$ cat config.mk
export PLATFORM = asap7
export DESIGN_NAME = universal_shift_reg
export DESIGN_NICKNAME = d
export VERILOG_FILES = /design/src/rtl/usr_pkg.sv /design/src/rtl/usr_tick_prescaler.sv /design/src/rtl/universal_shift_reg.sv
export SDC_FILE = /design/constraint.sdc
export NUM_CORES = 1
export LEC_CHECK = 0
export BUFFER_PORTS_ARGS = -buffer_cell BUFx2_ASAP7_75t_R
export CAP_MARGIN = 20
export CORE_UTILIZATION = 25
export CORNER = WC
export CTS_BUF_LIST = BUFx16f_ASAP7_75t_R
export CTS_CLUSTER_SIZE = 40
export DETAILED_ROUTE_END_ITERATION = 8
export PLACE_DENSITY = 0.6
export SYNTH_ARGS = -nofsm -noshare
export SYNTH_HDL_FRONTEND = slang
export SYNTH_HIERARCHICAL = 1
export SYNTH_MINIMUM_KEEP_SIZE = 0
export SYNTH_SLANG_ARGS = --single-unit
$ cat constraint.sdc
# times in ps, capacitances in fF
create_clock -name clk -period 505 [get_ports clk]
set_input_delay 101 -clock clk [delete_from_list [all_inputs] [get_ports clk]]
set_output_delay 101 -clock clk [all_outputs]
set_load 2 [all_outputs]
$ cat src/rtl/usr_pkg.sv
// -----------------------------------------------------------------------------
// usr_pkg
// Shared types and constants for the universal shift register.
//   usr_mode_e    : 2-bit mode select encoding (load / shift left / shift right /
//                   hold), matching the raw encoding on the top-level s port.
//   USR_WIDTH_DEF : default register width.
// -----------------------------------------------------------------------------
package usr_pkg;

    typedef enum logic [1:0] {
        MODE_LOAD = 2'b00,
        MODE_SHL  = 2'b01,
        MODE_SHR  = 2'b10,
        MODE_HOLD = 2'b11
    } usr_mode_e;

    localparam int unsigned USR_WIDTH_DEF = 8;

endpackage : usr_pkg

$ cat src/rtl/usr_tick_prescaler.sv
// -----------------------------------------------------------------------------
// usr_tick_prescaler
// Free-running divider that produces a one-cycle update strobe once every
// DIV_COUNT clocks. It only exists in builds that define USR_TICK_DIV_EN;
// otherwise the shift register updates every clock and this module is not
// compiled at all.
// Parameters:
//   DIV_COUNT : terminal count; the counter runs 0..DIV_COUNT-1 and wraps.
// Ports:
//   clk   in  1  clock, rising edge
//   reset in  1  synchronous, active-low; clears the count
//   tick  out 1  high for one cycle when count == DIV_COUNT-1
// -----------------------------------------------------------------------------
`ifdef USR_TICK_DIV_EN
module usr_tick_prescaler #(
    parameter int unsigned DIV_COUNT = 25000000
) (
    input  logic clk,
    input  logic reset,
    output logic tick
);

    // A divide-by-1 still needs a 1-bit counter so the declarations stay legal.
    localparam int unsigned CNT_W = (DIV_COUNT > 1) ? $clog2(DIV_COUNT) : 1;
    localparam logic [CNT_W-1:0] CNT_LAST = CNT_W'(DIV_COUNT - 1);

    logic [CNT_W-1:0] cnt_q;
    logic [CNT_W-1:0] cnt_d;

    assign tick = (cnt_q == CNT_LAST);

    always_comb begin
        cnt_d = tick ? '0 : cnt_q + 1'b1;
    end

    always_ff @(posedge clk) begin
        if (!reset) begin
            cnt_q <= '0;
        end else begin
            cnt_q <= cnt_d;
        end
    end

endmodule : usr_tick_prescaler
`endif

$ cat src/rtl/universal_shift_reg.sv
// -----------------------------------------------------------------------------
// universal_shift_reg
// WIDTH-bit universal shift register: parallel load, shift left, shift right,
// hold. q is a pure register output (one edge of latency from s/d/sil/sir).
// Optional feature macro: USR_TICK_DIV_EN. When defined, an internal prescaler
// (usr_tick_prescaler, DIV_COUNT parameter) gates updates to one edge in every
// DIV_COUNT; when undefined, tick is tied high, q updates on every clock and
// the DIV_COUNT parameter is not present.
// Parameters:
//   WIDTH     : register width (>= 2)
//   DIV_COUNT : prescaler terminal count (USR_TICK_DIV_EN builds only)
// Ports:
//   clk   in  1      clock, rising edge
//   reset in  1      synchronous, active-low; clears q (and the prescaler)
//   s     in  2      mode: 00 load, 01 shift left, 10 shift right, 11 hold
//   d     in  WIDTH  parallel load data
//   sil   in  1      serial in, enters q[0] on a left shift
//   sir   in  1      serial in, enters q[WIDTH-1] on a right shift
//   q     out WIDTH  register contents
//   tick  out 1      update-enable strobe
// -----------------------------------------------------------------------------
module universal_shift_reg
    import usr_pkg::*;
#(
    parameter int unsigned WIDTH     = USR_WIDTH_DEF
`ifdef USR_TICK_DIV_EN
   ,parameter int unsigned DIV_COUNT = 25000000
`endif
) (
    input  logic             clk,
    input  logic             reset,
    input  logic [1:0]       s,
    input  logic [WIDTH-1:0] d,
    input  logic             sil,
    input  logic             sir,
    output logic [WIDTH-1:0] q,
    output logic             tick
);

    logic [WIDTH-1:0] q_q;
    logic [WIDTH-1:0] q_d;

`ifdef USR_TICK_DIV_EN
    usr_tick_prescaler #(
        .DIV_COUNT (DIV_COUNT)
    ) u_tick_prescaler (
        .clk   (clk),
        .reset (reset),
        .tick  (tick)
    );
`else
    assign tick = 1'b1;
`endif

    // Mode mux. Inputs are only looked at on tick cycles.
    always_comb begin
        // NOTE: q_d gets a default before any branch so no path leaves it
        // unassigned; otherwise synthesis would infer a latch.
        q_d = q_q;
        if (tick) begin
            case (usr_mode_e'(s))
                MODE_LOAD: q_d = d;
                MODE_SHL:  q_d = {q_q[WIDTH-2:0], sil};
                MODE_SHR:  q_d = {sir, q_q[WIDTH-1:1]};
                default:   q_d = q_q;   // MODE_HOLD
            endcase
        end
    end

    // Reset is sampled on the clock edge (synchronous) and wins over any mode.
    always_ff @(posedge clk) begin
        // NOTE: state registers use non-blocking assignment so every flop
        // samples the pre-edge values, independent of block ordering.
        if (!reset) begin
            q_q <= '0;
        end else begin
            q_q <= q_d;
        end
    end

    assign q = q_q;

endmodule : universal_shift_reg

==> results.toml, run 1 <==
[final_layout]
diodes = 0
fin_nets = 95
fillers = 142
final_layout_size_suffix_gt1_frac = 0.709
largest_reg_flops = 8
syn_to_final_growth_pct = 43.5

[drt]
drt-m2-wl_um = 63
m4_length_um = 17
first_pass_iters = 2
drcViolationCount = 0
routedWlPerCell_um = 1.26
vias = 561
drtIter0Drc = 13
viasPerCell = 4.79
dr_wl_m3_um = 59
ant_nets = 0
wl_um = 147

[die]
die_h_um = 7.41
dieArea_um2 = 54.8
rows = 19
die_w_um = 7.41
initial_utilization = 0.266
ios = 23
core_um2 = 27.4

[synthesis]
syn_nets = 72
netlist.area_leader.share = 0.319
yosysMostFrequentCell = "AND2x2"
synth_cells = 58
synth_ff_type = "DFFHQNx1"
synthArstFlopShare = 0
synth.avg_cell_area_um2 = 0.126
synth_commonest_cells = "AND2x2 (16), AO21x1 (8), DFFHQNx1 (8)"
ys_seq_area_frac = 0.319
synth-seq-cells = 8
ys_top_cells_by_area = "DFFHQNx1 (32%), AND2x2 (19%), AO222x2 (14%)"
yosys_warnings = 32
synthDistinctLibCells = 16
synth_area_leader_cell = "DFFHQNx1"
synth_area_um2 = 7.31

[grt]
grt_max_degree = 11
track_usage = 0.0374
grt_pass1_wl_um = 248
first_global_vias = 589
gr-total-overflow = 0

[power_and_ir_drop]
p_sw_frac = 0.182
p_int_uw = 52.7
p_leak_uw = 0.148
p_switching_uw = 11.7
power_density_nw_per_um2 = 6160
peakVddDrop_uv = 5020
seqPwrFrac = 0.255
pwr-share-comb = 0.135
clockPowerShare = 0.610

[clocking]
cts_setup_buffers = 0
cts_tree = "built"
clk_latency_ps = 47
ctsResizeCount = 0
root_buffer = "BUFx16f"
clk_pin_slew_ps = 11
hold_buffers = 0
cts_inserted_buffers = 3
clock_sinks = 8
htreeDepth = 1
cts_buffer_depth = 2

[setup_path]
cp.required_ps = 404
worstPathMaxFanout = 3
critPathLaunchType = "flop"
end_kind = "output port"
critPathArrivalTime_ps = 180
critical_path_class = "flop to output port"

[sta]
drv_slew = 0
fin_skew_ps = 1.19
fmax_mhz = 3560
relSlewSlack = 0.771
setup_viol = 0
final_hold_viol_count = 0
rsz0062_at_grt = "no"
final.period_utilization = 0.556
period_needed_ps = 281
tightestPinTransition_ps = 73.2
setup-tns-final_ps = 0
layout_setup_ws_ps = 224

[place]
place_ws_ps = 196
io_buffer_count = 21
dp_hpwl_um = 119
gp_congestion = 0.471

[job]
cap_violations = 0

[status]
status = "finished clean"

[hold_path]
min_path_type = "input pin to flop"
## power by group through the flow
stage	registers [µW]	logic (µW)	clock network, µW
finish	16.5	8.73	39.4
global route	16.5	9.24	40.4
CTS	16.5	8.83	39.7
detailed placement	16.7	8.80	0
global placement	16.7	8.78	0
floorplan	16.7	6.61	0
## critical path, stage by stage, from the launching register on
cell,delay [ps]
DFFHQNx1,70
INVx1,25
BUFx2,37
## cells by family after synthesis
kind of cell	synth area share
flip-flops	0.319
other	0.00599
buffers and inverters	0.140
AND/OR/NAND/NOR	0.246
AO/OA/AOI/OAI	0.289
## placed cells by master, fill, tap and decap left out
| master | n |
|---|---|
| AND2x2 | 16 |
| INVx6 | 1 |
| INVx1 | 3 |
| AO21x1 | 8 |
| AO221x1 | 1 |
| AO21x2 | 1 |
| INVx2 | 6 |
| TIEHIx1 | 1 |
| DFFHQNx1 | 8 |
| BUFx16f | 3 |
| BUFx2 | 21 |
| AND2x4 | 2 |
| AND4x1 | 1 |
| AO222x2 | 6 |
| AO32x1 | 1 |
## stage by stage
stage / utilization / cells / total power [µW] / area (µm²) / hold WS [ps]
final: 0.382 / 117 / 64.6 / 10.5 / 116
after global placement: 0.347 / 114 / 25.5 / 9.52 / 133
after global routing: 0.382 / 117 / 66.1 / 10.5 / 118
after detailed placement: 0.347 / 114 / 25.5 / 9.52 / 134
after floorplan: - / 58 / 23.3 / 7.30 / 137
after CTS: 0.382 / 117 / 65.0 / 10.5 / 117
## worst paths after layout
check / startpoint / end / slack [ps] / cells after the start
setup / recovery: q[6]$_SDFFE_PN0P_ / q[6] / 224 / 2
hold / removal: sir / q[7]$_SDFFE_PN0P_ / 116 / 3
setup reg to reg: q[5]$_SDFFE_PN0P_ / q[6]$_SDFFE_PN0P_ / 278 / 4
hold reg to reg: q[0]$_SDFFE_PN0P_ / q[0]$_SDFFE_PN0P_ / 134 / 3
## routing by layer
metal / global-route usage / share of wire / vias to the layer above
M1: - / - / 242
M2: 0.0822 / 0.43 / 277
M3: 0.0622 / 0.40 / 31
M4: 0.0335 / 0.12 / 11
M5: 0.00816 / 0.048 / 0
M6: 0 / 0 / 0
M7: 0 / 0 / -
## cell type report
type | instances | area (µm²) | share of cell area
multi-input combinational | 36 | 3.91 | 0.373
timing repair buffer | 21 | 1.53 | 0.146
tie | 1 | 0.0437 | 0.00417
clock buffer | 3 | 0.962 | 0.0918
tap | 38 | 1.11 | 0.106
inverter | 10 | 0.598 | 0.0570
sequential | 8 | 2.33 | 0.223
(Power assumes the default switching activity.)
==> inputs of run 2 (changes only) <==
--- a/config.mk
+++ b/config.mk
@@ -5,6 +5,7 @@
 export SDC_FILE = /design/constraint.sdc
 export NUM_CORES = 1
 export LEC_CHECK = 0
+export ABC_AREA = 1
 export BUFFER_PORTS_ARGS = -buffer_cell BUFx2_ASAP7_75t_R
 export CAP_MARGIN = 20
 export CORE_UTILIZATION = 25
@@ -12,7 +13,7 @@
 export CTS_BUF_LIST = BUFx16f_ASAP7_75t_R
 export CTS_CLUSTER_SIZE = 40
 export DETAILED_ROUTE_END_ITERATION = 8
-export PLACE_DENSITY = 0.6
+export PLACE_DENSITY = 0.59
 export SYNTH_ARGS = -nofsm -noshare
 export SYNTH_HDL_FRONTEND = slang
 export SYNTH_HIERARCHICAL = 1
==> constraint.sdc (replaced) <==
# times in ps, capacitances in fF
create_clock -name clk -period 260 [get_ports clk]
set_input_delay 52 -clock clk [delete_from_list [all_inputs] [get_ports clk]]
set_output_delay 52 -clock clk [all_outputs]
set_load 2 [all_outputs]
==> run 2 against run 1 <==
Against the previous run:
- sequential cell count unchanged
- final area up 20%
- critical path depth unchanged
- sequential power increased by 110%
- register-to-register slack got worse by 220 ps
- sequential share of layout area fell by 3.8 points
- critical path type unchanged
==> results.toml, run 2 <==
[status]
status = "finished clean"

[sta]
relSlewSlack = 0.556
fmax_mhz = 3990
setup_viol = 0
period_needed_ps = 250
final.period_utilization = 0.963
setup-tns-final_ps = 0
fin_skew_ps = 0.934
hold_ws_ps = 42.9
drv_slew = 0
tightestPinTransition_ps = 142
final_hold_viol_count = 0
rsz0062_at_grt = "no"

[drt]
drtIter0Drc = 4
viasPerCell = 4.68
ant_nets = 0
wl_um = 170
first_pass_iters = 2
routedWlPerCell_um = 1.20
vias = 665
drcViolationCount = 0

[die]
die_h_um = 8.02
core_um2 = 33.7
rows = 21
ios = 23
dieArea_um2 = 64.3
initial_utilization = 0.269
die_w_um = 8.02

[clocking]
htreeDepth = 1
cts_buffer_depth = 2
clk_pin_slew_ps = 11
clk_latency_ps = 48
clock_sinks = 8
cts_tree = "built"
root_buffer = "BUFx16f"
cts_inserted_buffers = 3

[synthesis]
yosysMostFrequentCell = "AOI21x1"
ys_top_cells_by_area = "DFFHQNx1 (26%), AOI21x1 (19%), OAI21x1 (12%)"
syn_nets = 88
synth.avg_cell_area_um2 = 0.122
synth-seq-cells = 8
yosys_warnings = 32
synth_area_um2 = 9.05
synthArstFlopShare = 0
synth_cells = 74
synthDistinctLibCells = 15
synth_commonest_cells = "AOI21x1 (15), NAND2x1 (9), NOR2x1 (9), OAI21x1 (9)"
synth_ff_type = "DFFHQNx1"
netlist.area_leader.share = 0.258
ys_seq_area_frac = 0.258
synth_area_leader_cell = "DFFHQNx1"

[setup_path]
cp.buffers_inverters = 2
crit_path_cell_trace = "INVx2, BUFx2"
worstPathMaxFanout = 3
cp.required_ps = 208
critPathSlowestCell = "DFFHQNx1"
end_kind = "output port"
max_stage_delay_ps = 86
timing.rr.start = "q[3]$_SDFFE_PN0P_"
critPathLaunchType = "flop"
worst-r2r-cell-count = 4
path_delay_family = "flip-flops"
critical_path_class = "flop to output port"
r2r_setup_slack_ps = 54
critPathArrivalTime_ps = 198
reg2reg_to = "q[4]$_SDFFE_PN0P_"

[final_layout]
fillers = 189
fin_nets = 116
syn_to_final_growth_pct = 39.3
largest_reg_flops = 8
final_cell_area_um2 = 12.6
final_cell_mix = "BUFx2 (28), AOI21x1 (15), NOR2x1 (9), NAND2x1 (9), OAI21x1 (9)"
diodes = 0
final_common_cell = "BUFx2"
final_layout_size_suffix_gt1_frac = 0.380

[hold_path]
holdPathEnd = "q[0]$_SDFFE_PN0P_"
hold_depth = 3
holdCritStartpoint = "d[0]"
min_path_type = "input pin to flop"

[place]
gp_congestion = 0.463
io_buffer_count = 21
dpl_cell_area_um2 = 11.3
dp_hpwl_um = 135

[power_and_ir_drop]
peakVddDrop_uv = 2960
power_density_nw_per_um2 = 11200
seqPwrFrac = 0.241
p_sw_frac = 0.245
p_leak_uw = 0.132
pwr-share-comb = 0.211
p_switching_uw = 34.5
clockPowerShare = 0.548
p_int_uw = 106
finalPower_uw = 141

[grt]
grt_pass1_wl_um = 286
use_m2 = 0.0762
first_global_vias = 683
track_usage = 0.0369
busiest_layer = "M2"
gr-total-overflow = 0
grt_max_degree = 12
m3_usage = 0.0580
use_m4 = 0.0289

[job]
cap_violations = 0
run 2: cell types whose count changed after synthesis, moves of 5 or more:
cell,change
AO222x2,-6
AOI21x1,+15
NOR2x1,+9
NAND2x1,+9
OAI21x1,+9
AO21x1,-8
INVx1,+5
AND2x2,-14
run 2: final cells by class:
type                            instances  area, µm²  area share
Clock buffer                            3      0.962      0.0763
Tie cell                                1     0.0437     0.00347
Tap cell                               42       1.22      0.0971
Multi-Input combinational cell         50       5.51       0.437
Timing Repair Buffer                   28       2.04       0.162
Inverter                               10      0.496      0.0393
Sequential cell                         8       2.33       0.185
run 2: worst max-delay path by stage:
| stage | slack [ps] | end | start | cells past startpoint |
|---|---|---|---|---|
| 2_1_floorplan | 43 | q[7]$_SDFFE_PN0P_ | q[6]$_SDFFE_PN0P_ | 4 |
| 3_3_place_gp | 8 | q[3]$_SDFFE_PN0P_ | s[1] | 4 |
| 3_5_place_dp | 2 | q[3]$_SDFFE_PN0P_ | s[1] | 4 |
| 4_1_cts | 6 | q[0] | q[0]$_SDFFE_PN0P_ | 2 |
| 5_1_grt | 6 | q[6] | q[6]$_SDFFE_PN0P_ | 2 |
| 6_report | 10 | q[6] | q[6]$_SDFFE_PN0P_ | 2 |
run 2: per-stage QoR:
stage               setup WS [ps]  instances  utilization
floorplan                    42.7         74            -
global placement             8.26        134        0.334
detailed placement           2.15        134        0.334
CTS                          5.63        142        0.374
global route                 5.76        142        0.374
finish                       9.66        142        0.374
run 2: worst min-delay path, cell delays in order:
cell and delay (ps):
BUFx2 24, NAND2x1 18, AOI21x1 14
run 2: what timing repair did:
action | 4_1_cts | 5_1_grt
endpoints found under the hold margin | 0 | 0
hold buffers | 0 | 0
endpoints found under the setup margin | 6 | 1
setup buffers | 5 | 0
gates resized for setup | 1 | 1
cloned | 0 | 0
run 2: kinds of logic after synthesis:
group           count (synthesis)  share of synthesized area
buf+inv                        15                      0.129
simple gates                   25                      0.280
other cells                     1                    0.00483
flops                           8                      0.258
compound gates                 24                      0.309
xor+xnor                        1                     0.0193
run 2: power groups by stage:
| stage | sequential, µW | clock [µW] | combinational [µW] |
|---|---|---|---|
| final | 34.0 | 77.3 | 29.7 |
| after global routing | 34.2 | 79.4 | 31.4 |
| after CTS | 33.9 | 78.2 | 30.1 |
| after detailed placement | 35.6 | 0 | 27.2 |
| after global placement | 35.6 | 0 | 27.0 |
| after floorplan | 35.3 | 0 | 21.7 |
run 2: metal layers:
metal / up-vias / routed length, µm
M6: 0 / 0
M7: - / 0
M3: 34 / 66
M5: 0 / 10
M1: 283 / -
M4: 14 / 19
M2: 334 / 74
